$ cat config.mk
export PLATFORM = asap7
export DESIGN_NAME = regfile
export DESIGN_NICKNAME = d
export VERILOG_FILES = /design/src/rtl/regfile_pkg.sv /design/src/rtl/regfile.sv
export SDC_FILE = /design/constraint.sdc
export NUM_CORES = 1
export LEC_CHECK = 0
export ABC_AREA = 0
export BUFFER_PORTS_ARGS = -buffer_cell BUFx4_ASAP7_75t_R
export CELL_PAD_IN_SITES_DETAIL_PLACEMENT = 2
export CELL_PAD_IN_SITES_GLOBAL_PLACEMENT = 2
export CORE_MARGIN = 1
export CORE_UTILIZATION = 38
export CORNER = WC
export DETAILED_ROUTE_END_ITERATION = 8
export GPL_TIMING_DRIVEN = 0
export MAX_ROUTING_LAYER = M5
export PLACE_DENSITY = 0.84
export SYNTH_ARGS = -nofsm -noshare
export SYNTH_HDL_FRONTEND = slang
export SYNTH_SLANG_ARGS = --single-unit
$ cat constraint.sdc
# times in ps, capacitances in fF
create_clock -name clk -period 380 [get_ports clk]
set_clock_uncertainty 10 [all_clocks]
set_input_delay 76 -clock clk [delete_from_list [all_inputs] [get_ports clk]]
set_output_delay 76 -clock clk [all_outputs]
set_load 2 [all_outputs]
$ cat src/rtl/regfile_pkg.sv
// Shared defines for the register file: bus widths, register count,
// enable polarities and the read-port selection rule.
package regfile_pkg;

  localparam int RegBus       = 16;
  localparam int RegAddrBus   = 4;
  localparam int RegNum       = 16;
  localparam int NumReadPorts = 2;

  localparam logic [RegBus-1:0] ZeroWord    = '0;
  localparam logic              WriteEnable = 1'b1;
  localparam logic              ReadEnable  = 1'b1;

  // Reset, a disabled port and r0 all outrank the write bypass.
  function automatic logic [RegBus-1:0] read_port(
    input logic                  rst,
    input logic                  re,
    input logic [RegAddrBus-1:0] raddr,
    input logic                  bypass_hit,
    input logic [RegBus-1:0]     wdata,
    input logic [RegBus-1:0]     stored
  );
    if (rst || (re != ReadEnable) || (raddr == '0)) begin
      return ZeroWord;
    end
    if (bypass_hit) begin
      return wdata;
    end
    return stored;
  endfunction

endpackage

$ cat src/rtl/regfile.sv
// 16 x 16-bit register file, one write port and two combinational read ports.
// Optional same-cycle write-to-read bypass is enabled with macro REGFILE_BYPASS_EN.
module regfile
  import regfile_pkg::*;
(
  input  logic                  clk,
  input  logic                  rst,
  input  logic                  we,
  input  logic [RegAddrBus-1:0] waddr,
  input  logic [RegBus-1:0]     wdata,
  input  logic                  re1,
  input  logic [RegAddrBus-1:0] raddr1,
  output logic [RegBus-1:0]     rdata1,
  input  logic                  re2,
  input  logic [RegAddrBus-1:0] raddr2,
  output logic [RegBus-1:0]     rdata2
);

`ifdef REGFILE_BYPASS_EN
  localparam logic BypassEn = 1'b1;
`else
  localparam logic BypassEn = 1'b0;
`endif

  logic [RegBus-1:0] regs_reg [RegNum];
  logic [RegNum-1:0] wsel;

  genvar gi;

  // r0 never gets a write select, so it holds the value reset gave it.
  generate
    for (gi = 0; gi < RegNum; gi++) begin : g_wsel
      if (gi == 0) begin : g_r0
        assign wsel[gi] = 1'b0;
      end else begin : g_rn
        assign wsel[gi] = (we == WriteEnable) && (waddr == RegAddrBus'(gi));
      end
    end
  endgenerate

  always_ff @(posedge clk) begin
    for (int i = 0; i < RegNum; i++) begin
      if (rst) begin
        regs_reg[i] <= ZeroWord;
      end else if (wsel[i]) begin
        regs_reg[i] <= wdata;
      end
    end
  end

  logic [NumReadPorts-1:0]                 re_vec;
  logic [NumReadPorts-1:0][RegAddrBus-1:0] raddr_vec;
  logic [NumReadPorts-1:0][RegBus-1:0]     rdata_vec;

  assign re_vec    = {re2, re1};
  assign raddr_vec = {raddr2, raddr1};

  generate
    for (gi = 0; gi < NumReadPorts; gi++) begin : g_rport
      logic bypass_hit;

      assign bypass_hit = BypassEn && (we == WriteEnable) &&
                          (waddr == raddr_vec[gi]) && (waddr != '0);

      assign rdata_vec[gi] = read_port(rst, re_vec[gi], raddr_vec[gi], bypass_hit,
                                       wdata, regs_reg[raddr_vec[gi]]);
    end
  endgenerate

  assign rdata1 = rdata_vec[0];
  assign rdata2 = rdata_vec[1];

endmodule

* Word-level counts from Yosys, hierarchy flattened
Memories as Yosys holds them, arrays and structs flattened. Index checks and enable logic that the tools add are counted.
Word-level totals: memory bits (writable) 256, bits of input ports 33, output and inout bits 32, word-level logic and storage cells 126, memories 1, flip-flop bits (word level) 0
Memories:
- regs_reg | depth 16, width 16, rd ports 2, clocked after memory_dff 0, write ports 16, line regfile.sv:25 | logic [RegBus-1:0] regs_reg [RegNum];
Cells by class: reductions and logical operators 21, equality and inequality tests 15, bitwise logic cells 17, mux-type cells 72
Operators with widths (count):
- 16-bit 2-to-1 mux | 21
- 1-bit 2-to-1 mux | 51
- 4-bit equality test (second input constant) | 8
- 4-bit by 3-bit equality test with 1-bit output (second input constant) | 4
- 1-bit logical AND | 15
- 1-bit OR | 15
- 4-bit by 2-bit equality test with 1-bit output (second input constant) | 2
- 4-bit zero test | 2
- 4-bit by 1-bit equality test with 1-bit output (second input constant) | 1
- 1-bit logical OR | 4
- 1-bit inverter | 2

* Depth between registers and ports, before layout
Gate-level depths: netlist of run 1.
word-level depth 7, depth in mapped cells 8, gate-level depth less buffers 5

* Worst setup path before layout of run 1
No wires, ideal clock.
path type input-to-output, start in raddr2[0], end out rdata2[10], stages on the path 8, data arrival time 332.9 ps, path slack -38.9 ps, data required time 294.0 ps, cells stage by stage INVx1 -> AND2x2 -> BUFx3 -> BUFx4f -> AOI22x1 -> OA21x2 -> AO32x1 -> BUFx2
On the way: cells in the longest elaborated chain, start to end 4, elaborated cells on any way between the ends 6
RTL lines:
- start: declaration | line regfile.sv:15 | input logic [RegAddrBus-1:0] raddr2,
- parallel branches: the longest is 3 deep, another holds memory read 16 x 16 bit
- 16-bit 2-to-1 mux * | line regfile_pkg.sv:26 | if (bypass_hit) begin
- end: declaration | line regfile.sv:16 | output logic [RegBus-1:0] rdata2
Mark *: on every way between the ends.

==> impl_metrics.env, run 1 <==
export IMPL_status="finished with violations"
export IMPL_failed_checks="setup timing"
export IMPL_portBuffers=63
export IMPL_portion_of_synthesized_cell_area_occupied_by_the_leading_cell_type_pct=33.20
export IMPL_criticalPathCategory="reg2out"
export IMPL_critPathCaptureType="output pin"
export IMPL_finalWeightedCongestion=0.7398
export IMPL_initialDrtViolationCount=266
export IMPL_post_drt_wl_per_cell_um=3.926
export IMPL_cp_max_fo=3
export IMPL_hold_class="in2reg"
export IMPL_die_y_um=25.55
export IMPL_relative_area_change_from_synthesis_to_final_layout_pct=12.62
export IMPL_proportion_of_synthesized_flip_flops_having_asynchronous_set_or_reset_pct=0
export IMPL_grt_pass1_wl_um=10610
export IMPL_synth_fa_ha_area_share_pct=0
export IMPL_synth_flop_cell="DFFHQNx1_ASAP7_75t_R"
export IMPL_cts_tree="done"
export IMPL_vdd_ir_drop_max_mv=2.570
export IMPL_synth_seq_area_share_pct=33.20
export IMPL_timing_worst_slew_pin_value_ps=118.8
export IMPL_postSynthRegisterBits=240
export IMPL_syn_nets=1682
export IMPL_layout_min_cycle_time_ps=564.1
export IMPL_num_io_pins=65
export IMPL_clockBufferDepth=3
export IMPL_grt_usage_pct=18.02
export IMPL_post_route_drc_count=0
export IMPL_dpl_hpwl_um=5730
export IMPL_wirelength_m2_um=2961
export IMPL_core_area_um2=545.4
export IMPL_clkTransAtPathRegs_ps=23
export IMPL_synthCells=1649
export IMPL_mappedNetlistArea_um2=210.8
export IMPL_dr_total_vias=17490
export IMPL_main_combinational_cell_family_by_area_after_synthesis="compound AO/OA/AOI/OAI gates"
export IMPL_ys_warn_count=1
export IMPL_clock_tree_htree_level_count=1
export IMPL_post_synthesis_simple_gate_area_fraction_pct=11.54
export IMPL_critical_path_required_ps=294
export IMPL_number_of_global_route_vias_before_repair=15580
export IMPL_grt_max_degree=21
export IMPL_cellPowerDensity_mw_per_mm2=6111
export IMPL_drt_pass1_iterations=4
export IMPL_power_total_w=0.001451
export IMPL_max_slew_margin_pct=62.87
export IMPL_post_synth_main_area_contributors="DFFHQNx1_ASAP7_75t_R 33%, OA21x2_ASAP7_75t_R 13%, OAI21x1_ASAP7_75t_R 11%, AO21x1_ASAP7_75t_R 8.1%, AND2x2_ASAP7_75t_R 7.0%"
export IMPL_start_util_pct=38.65
export IMPL_synth_compound_gate_area_share_pct=45.79
export IMPL_antenna_violating_nets_left=0
export IMPL_setup_ws_ps=-184.1
export IMPL_global_route_overflow_total=0
export IMPL_worstSkewPairLatency_ps=124
export IMPL_vias_per_cell=8.995
export IMPL_diodes=0
export IMPL_dieArea_um2=653.0
export IMPL_final_max_slew_violation_count=0
export IMPL_nNetsFinal=1795
export IMPL_clock_sinks=240
export IMPL_leakagePower_nw=3522
export IMPL_synth_largest_area_cell="DFFHQNx1_ASAP7_75t_R"
export IMPL_master_cell_of_the_clock_root_buffer="BUFx8_ASAP7_75t_R"
export IMPL_final_min_period_over_clock_period_pct=148.5
export IMPL_placementRows=86
export IMPL_m3_length_um=3708
export IMPL_finalHoldViolCount=0
export IMPL_post_route_cells_drive_above_1_share_pct=49.77
export IMPL_fmax_ghz=1.773
export IMPL_synth_xor_area_share_pct=0
export IMPL_yosys_cell_types_count=32
export IMPL_maxCapViolCount=0
export IMPL_setup_tns_ps=-4852
export IMPL_setup_repair_after_global_routing_missed_its_margin="true"
export IMPL_setup_viol_count_final=32
export IMPL_worst_setup_path_start_kind="flip-flop"
export IMPL_totalWireLength_um=7633
export IMPL_dr_wl_m4_um=830
export IMPL_number_of_flip_flops_in_the_largest_register=240
export IMPL_arrival_ps=478
export IMPL_die_width_um=25.55
export IMPL_cts_buffers_inserted=17
export IMPL_post_synthesis_mean_instance_area_um2=0.1278
[per-layer routing]
metal	vias up	track usage (%)	share of wire, %
M1	6110	-	-
M2	10170	32.75	39
M3	1095	28.50	49
M4	116	3.911	11
M5	0	1.804	1.7
M6	0	-	0
M7	-	-	0
[worst paths after layout]
path	start	to	slack (ps)	depth (start not counted)
worst max-delay path	regs_reg[14][15]	rdata1[15]	-184	6
worst min-delay path	wdata[9]	regs_reg[4][9]	23	3
worst max register to register	regs_reg[11][1]	regs_reg[11][1]	136	4
worst min register to register	regs_reg[8][7]	regs_reg[8][7]	94	2
[cells in the mapped netlist, types with 5 or more instances]
cell type and number:
OA21x2_ASAP7_75t_R 266, DFFHQNx1_ASAP7_75t_R 240, OAI21x1_ASAP7_75t_R 206, AO21x1_ASAP7_75t_R 195, AND2x2_ASAP7_75t_R 168, BUFx2_ASAP7_75t_R 138
AO32x1_ASAP7_75t_R 64, OA211x2_ASAP7_75t_R 60, AOI22x1_ASAP7_75t_R 58, INVx1_ASAP7_75t_R 43, OR2x2_ASAP7_75t_R 34, BUFx3_ASAP7_75t_R 31
NAND2x1_ASAP7_75t_R 29, AOI21x1_ASAP7_75t_R 26, BUFx6f_ASAP7_75t_R 21, NOR2x1_ASAP7_75t_R 11, BUFx4f_ASAP7_75t_R 9, NAND2x2_ASAP7_75t_R 9
AO221x1_ASAP7_75t_R 6, AND4x1_ASAP7_75t_R 5, OR3x1_ASAP7_75t_R 5
[report_power, final]
group / switching (W) / internal [W]
sequential: 0.0000118 / 0.000610
clock: 0.000227 / 0.000310
combinational: 0.000153 / 0.000135
[timing repair]
| action | in CTS | in global routing |
|---|---|---|
| setup buffers | 35 | 10 |
| hold endpoints to repair | 78 | 0 |
| hold buffers | 16 | 0 |
| endpoints found under the setup margin | 32 | 32 |
| resized for setup | 63 | 2 |
| pin swaps | 76 | 13 |
| cloned | 0 | 0 |
[worst max-delay path, cell delays in order (launching register included)]
cell                  delay (ps)
DFFHQNx1_ASAP7_75t_R          87
OR2x2_ASAP7_75t_R             43
OA211x2_ASAP7_75t_R           53
AO21x1_ASAP7_75t_R            40
AOI211x1_ASAP7_75t_R          37
AO32x1_ASAP7_75t_R            59
BUFx6f_ASAP7_75t_R            33
[cell usage in the layout, fill, tap and decap left out, types with 5 or more instances in the layout]
master and n:
AND2x2_ASAP7_75t_R 161, AND2x4_ASAP7_75t_R 10, AO21x1_ASAP7_75t_R 195, AO221x1_ASAP7_75t_R 6, AO32x1_ASAP7_75t_R 64, AOI21x1_ASAP7_75t_R 26, AOI22x1_ASAP7_75t_R 58, BUFx12f_ASAP7_75t_R 16
BUFx16f_ASAP7_75t_R 14, BUFx2_ASAP7_75t_R 128, BUFx3_ASAP7_75t_R 47, BUFx4_ASAP7_75t_R 32, BUFx4f_ASAP7_75t_R 24, BUFx6f_ASAP7_75t_R 56, DFFHQNx1_ASAP7_75t_R 240, INVx1_ASAP7_75t_R 41
NAND2x1_ASAP7_75t_R 29, NAND2x2_ASAP7_75t_R 9, NOR2x1_ASAP7_75t_R 7, OA211x2_ASAP7_75t_R 60, OA21x2_ASAP7_75t_R 266, OAI21x1_ASAP7_75t_R 206, OR2x2_ASAP7_75t_R 34, OR3x1_ASAP7_75t_R 5
[area by class of cell]
type / count / area (µm²)
Inverter: 46 / 2.129
Buffer: 174 / 19.16
Multi-Input combinational cell: 1159 / 121.6
Clock buffer: 28 / 7.217
Timing Repair Buffer: 124 / 12.26
Fill cell: 3284 / 308.0
Tap cell: 172 / 5.016
Sequential cell: 240 / 69.98
Clock inverter: 1 / 0.07290
[metrics by stage]
stage          hold slack, ps  cell area (µm²)  std cells  utilization [%]  setup WS, ps
6_report                22.93            237.4       1944            43.53        -184.1
3_5_place_dp            94.24            226.8       1884            41.59        -164.1
4_1_cts                 18.31            236.6       1934            43.38        -177.4
3_3_place_gp            91.99            226.8       1884            41.59        -163.8
5_1_grt                 16.32            237.4       1944            43.53        -188.8
2_1_floorplan           83.14            215.4       1649                -        -9.922
[kinds of logic (layout without fill, tap and decap cells)]
family / after synthesis / after routing
flip-flops: 240 / 240
buffers and inverters: 250 / 373
AND/OR/NAND/NOR: 269 / 269
AO/OA/AOI/OAI: 890 / 890
(Power assumes the default switching activity.)
==> run 2, diff against run 1 <==
Settings changed: CTS_CLUSTER_SIZE set to 30, SETUP_SLACK_MARGIN set to 5.0.
==> run 2 against run 1 <==
  * The flow still finishes with violations (setup timing)
  * Global-route usage is 0.13 points higher
  * First-iteration DRC count up 48%
  * Hold slack improved by 1.2 ps
  * Routed wire length increased by 0.77%
  * Total power fell by 2.5%
  * Register-to-register slack improved by 6 ps
  * Sequential share of layout area up 0.067 points
  * Cell count did not move
  * Combinational power is essentially flat
  * Worst setup slack better by 5.2 ps
  * Largest cell class unchanged
  * Largest power group unchanged
  * Sequential cell count is the same
  * Core utilization down 0.099 points
==> impl_metrics.env, run 2 (same netlist as run 1, synthesis figures left out) <==
export IMPL_setup_tns_ps=-4873
export IMPL_arrival_ps=473
export IMPL_multi_input_comb_area_um2=121.5
export IMPL_final_common_cell="OA21x2_ASAP7_75t_R"
export IMPL_clock_tree_htree_level_count=1
export IMPL_layoutNonFillerInstCount=1944
export IMPL_setup_ws_ps=-179.0
export IMPL_die_y_um=25.55
export IMPL_finalHoldViolCount=0
export IMPL_dr_total_vias=17660
export IMPL_initialDrtViolationCount=395
export IMPL_start_util_pct=38.65
export IMPL_core_area_um2=545.4
export IMPL_number_of_global_route_vias_before_repair=15690
export IMPL_dpl_hpwl_um=5778
export IMPL_clockBufferDepth=3
export IMPL_final_max_slew_violation_count=0
export IMPL_status="finished with violations"
export IMPL_grt_pass1_wl_um=10710
export IMPL_timing_worst_slew_pin_value_ps=125.9
export IMPL_critical_path_required_ps=294
export IMPL_post_route_drc_count=0
export IMPL_number_of_flip_flops_in_the_largest_register=240
export IMPL_vdd_ir_drop_max_mv=2.573
export IMPL_postLayoutCellArea_um2=236.9
export IMPL_max_slew_margin_pct=60.66
export IMPL_num_io_pins=65
export IMPL_grt_max_degree=21
export IMPL_cellPowerDensity_mw_per_mm2=5974
export IMPL_layout_common_cells="266 x OA21x2_ASAP7_75t_R, 240 x DFFHQNx1_ASAP7_75t_R, 206 x OAI21x1_ASAP7_75t_R, 195 x AO21x1_ASAP7_75t_R, 162 x AND2x2_ASAP7_75t_R"
export IMPL_fill_cells=3302
export IMPL_criticalPathCategory="reg2out"
export IMPL_dr_wl_m4_um=863
export IMPL_post_drt_wl_per_cell_um=3.957
export IMPL_cp_max_fo=3
export IMPL_dieArea_um2=653.0
export IMPL_portBuffers=63
export IMPL_global_route_overflow_total=0
export IMPL_dp_cells=1884
export IMPL_drt_pass1_iterations=6
export IMPL_antenna_violating_nets_left=0
export IMPL_reg2reg_slack_ps=142
export IMPL_vias_per_cell=9.083
export IMPL_cts_tree="done"
export IMPL_instance_area_after_placement_um2=226.8
export IMPL_wirelength_m2_um=2947
export IMPL_diodes=0
export IMPL_final_min_period_over_clock_period_pct=147.1
export IMPL_leakagePower_nw=3510
export IMPL_maxCapViolCount=0
export IMPL_hold_class="in2reg"
export IMPL_cts_buffers_inserted=17
export IMPL_clock_sinks=240
export IMPL_post_route_cells_drive_above_1_share_pct=49.77
export IMPL_setup_repair_after_global_routing_missed_its_margin="true"
export IMPL_relative_area_change_from_synthesis_to_final_layout_pct=12.36
export IMPL_grt_usage_pct=18.15
export IMPL_m3_length_um=3681
export IMPL_register_area_um2=69.98
export IMPL_fmax_ghz=1.789
export IMPL_worst_setup_path_start_kind="flip-flop"
export IMPL_final_core_utilization_pct=43.43
export IMPL_nNetsFinal=1798
export IMPL_totalWireLength_um=7692
export IMPL_critPathCaptureType="output pin"
export IMPL_layout_min_cycle_time_ps=559.0
export IMPL_clkTransAtPathRegs_ps=23
export IMPL_finalWeightedCongestion=0.7559
export IMPL_placementRows=86
export IMPL_power_total_w=0.001415
export IMPL_worstSkewPairLatency_ps=124
export IMPL_die_width_um=25.55
export IMPL_master_cell_of_the_clock_root_buffer="BUFx8_ASAP7_75t_R"
export IMPL_failed_checks="setup timing"
export IMPL_setup_viol_count_final=32
-- run 2: where the power goes --
part | switching, W | internal, W | total [W]
Clock | 0.000224 | 0.000277 | 0.000501
Combinational | 0.000153 | 0.000135 | 0.000290
Sequential | 0.0000120 | 0.000611 | 0.000623
-- run 2: metrics by stage --
stage | setup slack [ps] | hold WS [ps]
CTS | -175.7 | 20.35
global placement | -164.0 | 92.47
global route | -188.6 | 18.56
floorplan | -9.922 | 83.14
detailed placement | -159.9 | 94.34
finish | -179.0 | 24.14
-- run 2: final timing paths --
path | startpoint | end | cells past startpoint
worst max-delay path | regs_reg[14][15] | rdata1[15] | 6
worst min-delay path | wdata[13] | regs_reg[7][13] | 3
worst max register to register | regs_reg[6][7] | regs_reg[6][7] | 4
worst min register to register | regs_reg[13][8] | regs_reg[13][8] | 2
-- run 2: final cells by class --
class / count / share of cell area (%)
flip-flops and latches: 240 / 29.55
multi-input cells: 1159 / 51.30
repair buffers: 127 / 5.263
inverters: 46 / 0.8987
clock inverters: 2 / 0.09849
clock buffers: 24 / 2.690
plain buffers: 174 / 8.088
well taps: 172 / 2.117
-- run 2: per-layer routing --
| metal | track usage, % | share of wire [%] | vias to the layer above |
|---|---|---|---|
| M7 | - | 0 | - |
| M6 | - | 0 | 0 |
| M5 | 2.520 | 2.6 | 0 |
| M4 | 3.768 | 11 | 144 |
| M3 | 28.35 | 48 | 1186 |
| M2 | 32.96 | 38 | 10220 |
| M1 | - | - | 6113 |
-- run 2: critical path, cell delays in order (launching register included) --
cell,delay [ps]
DFFHQNx1_ASAP7_75t_R,86
OR2x2_ASAP7_75t_R,42
OA211x2_ASAP7_75t_R,53
AO21x1_ASAP7_75t_R,41
AOI211x1_ASAP7_75t_R,36
AO32x1_ASAP7_75t_R,57
BUFx6f_ASAP7_75t_R,33
-- run 2: what timing repair did --
action                                  in CTS  in global routing
endpoints found under the setup margin      32                 32
hold buffers                                16                  0
setup buffers                               37                 11
pin swaps                                   73                 17
endpoints found under the hold margin       78                  0
resized for setup                           59                  3
==> run 3, diff against run 2 <==
Settings changed: TNS_END_PERCENT set to 20.
==> run 3 against run 2 <==
  * The run still ends with setup timing unresolved
  * Hold slack improved by 0.58 ps
  * Non-clock buffer count decreased by 2
  * Global-route usage decreased by 0.14 points
  * First-iteration DRC count decreased by 26%
  * Sequential power about the same
  * Via count decreased by 0.47%
  * Core utilization decreased by 0.17 points
  * Die area unchanged
  * Maximum frequency decreased by 0.62%
  * Routed wire length decreased by 0.59%
  * Final area decreased by 0.40%
  * Register-to-register slack improved by 12 ps
  * Highest routed layer unchanged
==> impl_metrics.env, run 3 (same netlist as run 1, synthesis figures left out) <==
export IMPL_dr_total_vias=17580
export IMPL_dieArea_um2=653.0
export IMPL_timing_worst_slew_pin_value_ps=118.0
export IMPL_critical_path_slowest_cell="DFFHQNx1_ASAP7_75t_R"
export IMPL_drt_pass1_iterations=4
export IMPL_maxCapViolCount=0
export IMPL_totalWireLength_um=7647
export IMPL_hold_path_startpoint="wdata[15]"
export IMPL_setup_viol_count_final=32
export IMPL_cp_num_cells=6
export IMPL_master_cell_of_the_clock_root_buffer="BUFx8_ASAP7_75t_R"
export IMPL_cellPowerDensity_mw_per_mm2=5864
export IMPL_layout_common_cells="266 x OA21x2_ASAP7_75t_R, 240 x DFFHQNx1_ASAP7_75t_R, 206 x OAI21x1_ASAP7_75t_R, 195 x AO21x1_ASAP7_75t_R, 162 x AND2x2_ASAP7_75t_R"
export IMPL_portBuffers=63
export IMPL_net_switching_share_of_the_total_power_pct=28.00
export IMPL_instance_area_after_placement_um2=226.5
export IMPL_multi_input_comb_area_um2=121.5
export IMPL_cts_buffers_inserted=17
export IMPL_final_max_slew_violation_count=0
export IMPL_worstHoldPathCells=3
export IMPL_setup_ws_ps=-182.4
export IMPL_worst_setup_path_start_kind="flip-flop"
export IMPL_final_min_period_over_clock_period_pct=148.0
export IMPL_power_net_switching_w=0.0003873
export IMPL_grt_pass1_wl_um=10620
export IMPL_dpl_hpwl_um=5784
export IMPL_critical_path_required_ps=294
export IMPL_core_area_um2=545.4
export IMPL_leakagePower_nw=3491
export IMPL_vias_per_cell=9.045
export IMPL_fmax_ghz=1.778
export IMPL_hold_end="regs_reg[2][15]"
export IMPL_finalWeightedCongestion=0.7642
export IMPL_register_area_um2=69.98
export IMPL_comb_power_share_pct=21.1
export IMPL_num_io_pins=65
export IMPL_criticalPathCategory="reg2out"
export IMPL_cts_tree="done"
export IMPL_r2r_end="regs_reg[9][14]"
export IMPL_max_slew_margin_pct=63.11
export IMPL_path_buf_inv=1
export IMPL_gr_usage_m4_pct=3.953
export IMPL_internal_power_w=0.0009925
export IMPL_worstSkewPairLatency_ps=124
export IMPL_clock_tree_htree_level_count=1
export IMPL_grt_busiest_layer="M2"
export IMPL_grt_max_degree=21
export IMPL_grt_util_m2_pct=32.62
export IMPL_critical_path_top_delay_family="compound AO/OA/AOI/OAI gates"
export IMPL_hold_class="in2reg"
export IMPL_final_common_cell="OA21x2_ASAP7_75t_R"
export IMPL_setup_repair_after_global_routing_missed_its_margin="true"
export IMPL_post_drt_wl_per_cell_um=3.936
export IMPL_nNetsFinal=1796
export IMPL_status="finished with violations"
export IMPL_path_cells="OR2x2 > OA211x2 > AO21x1 > AOI211x1 > AO32x1 > BUFx6f"
export IMPL_setup_tns_ps=-5113
export IMPL_critPathCaptureType="output pin"
export IMPL_clkTransAtPathRegs_ps=24
export IMPL_grt_usage_pct=18.01
export IMPL_holdWs_ps=24.72
export IMPL_post_route_drc_count=0
export IMPL_cell_depth_of_the_worst_flop_to_flop_path=3
export IMPL_seq_power_share_pct=45.1
export IMPL_die_width_um=25.55
export IMPL_place_ws_ps=-170.3
export IMPL_global_route_track_usage_on_m3_pct=28.45
export IMPL_vdd_ir_drop_max_mv=2.425
export IMPL_relative_area_change_from_synthesis_to_final_layout_pct=11.91
export IMPL_number_of_global_route_vias_before_repair=15570
export IMPL_r2r_start="regs_reg[9][14]"
export IMPL_failed_checks="setup timing"
export IMPL_global_route_overflow_total=0
export IMPL_diodes=0
export IMPL_start_util_pct=38.65
export IMPL_worst_path_largest_cell_delay_ps=87
export IMPL_antenna_violating_nets_left=0
export IMPL_number_of_flip_flops_in_the_largest_register=240
export IMPL_post_route_cells_drive_above_1_share_pct=49.69
export IMPL_initialDrtViolationCount=294
export IMPL_power_total_w=0.001383
export IMPL_finalHoldViolCount=0
export IMPL_fill_cells=3285
export IMPL_reg2reg_slack_ps=154
export IMPL_cp_max_fo=3
export IMPL_clockBufferDepth=3
export IMPL_die_y_um=25.55
export IMPL_layout_min_cycle_time_ps=562.4
export IMPL_clock_sinks=240
export IMPL_placementRows=86
export IMPL_clock_power_share_pct=33.9
export IMPL_postLayoutCellArea_um2=235.9
export IMPL_arrival_ps=476
## run 3: how the worst max path moves through the flow
stage                                 from    endpoint  slack (ps)
after global placement           raddr1[1]  rdata1[12]        -172
after CTS                 regs_reg[14][15]  rdata2[15]        -176
after detailed placement         raddr1[1]  rdata1[12]        -170
after global routing      regs_reg[14][15]  rdata1[15]        -187
after floorplan                  raddr2[1]  rdata2[15]         -10
final                     regs_reg[14][15]  rdata2[15]        -182
## run 3: repair_timing
action | in CTS | in global routing
hold buffers | 12 | 4
pin swaps | 47 | 19
hold endpoints to repair | 49 | 20
cloned | 0 | 0
endpoints found under the setup margin | 32 | 32
gates resized for setup | 46 | 9
setup buffers | 29 | 6
## run 3: layer usage
metal,vias up,wire length (µm)
M3,1169,3711
M7,-,0
M4,107,842
M5,0,142
M6,0,0
M2,10190,2951
M1,6110,-
## run 3: worst reg2reg max path, stage by stage, from the launching register on
cell and delay (ps):
DFFHQNx1_ASAP7_75t_R 100, BUFx2_ASAP7_75t_R 46, OAI21x1_ASAP7_75t_R 18, OA21x2_ASAP7_75t_R 36
## run 3: cell type report
cell class	instances	area share [%]
Multi-Input combinational cell	1159	51.50
Sequential cell	240	29.66
Buffer	185	8.461
Timing Repair Buffer	114	4.796
Clock buffer	24	2.453
Tap cell	172	2.126
Inverter	46	0.8961
Clock inverter	3	0.1051
## run 3: per-stage QoR
| stage | util (%) | std cells |
|---|---|---|
| after floorplan | - | 1649 |
| after global placement | 41.53 | 1884 |
| after detailed placement | 41.53 | 1884 |
| after CTS | 43.12 | 1936 |
| after global routing | 43.25 | 1943 |
| final | 43.25 | 1943 |
## run 3: power by group through the flow
stage	Clock (W)	Sequential (W)	Combinational, W
final	0.000469	0.000624	0.000291
after global routing	0.000486	0.000624	0.000298
after CTS	0.000467	0.000624	0.000286
after detailed placement	0	0.000643	0.000282
after global placement	0	0.000642	0.000278
after floorplan	0	0.000641	0.000210
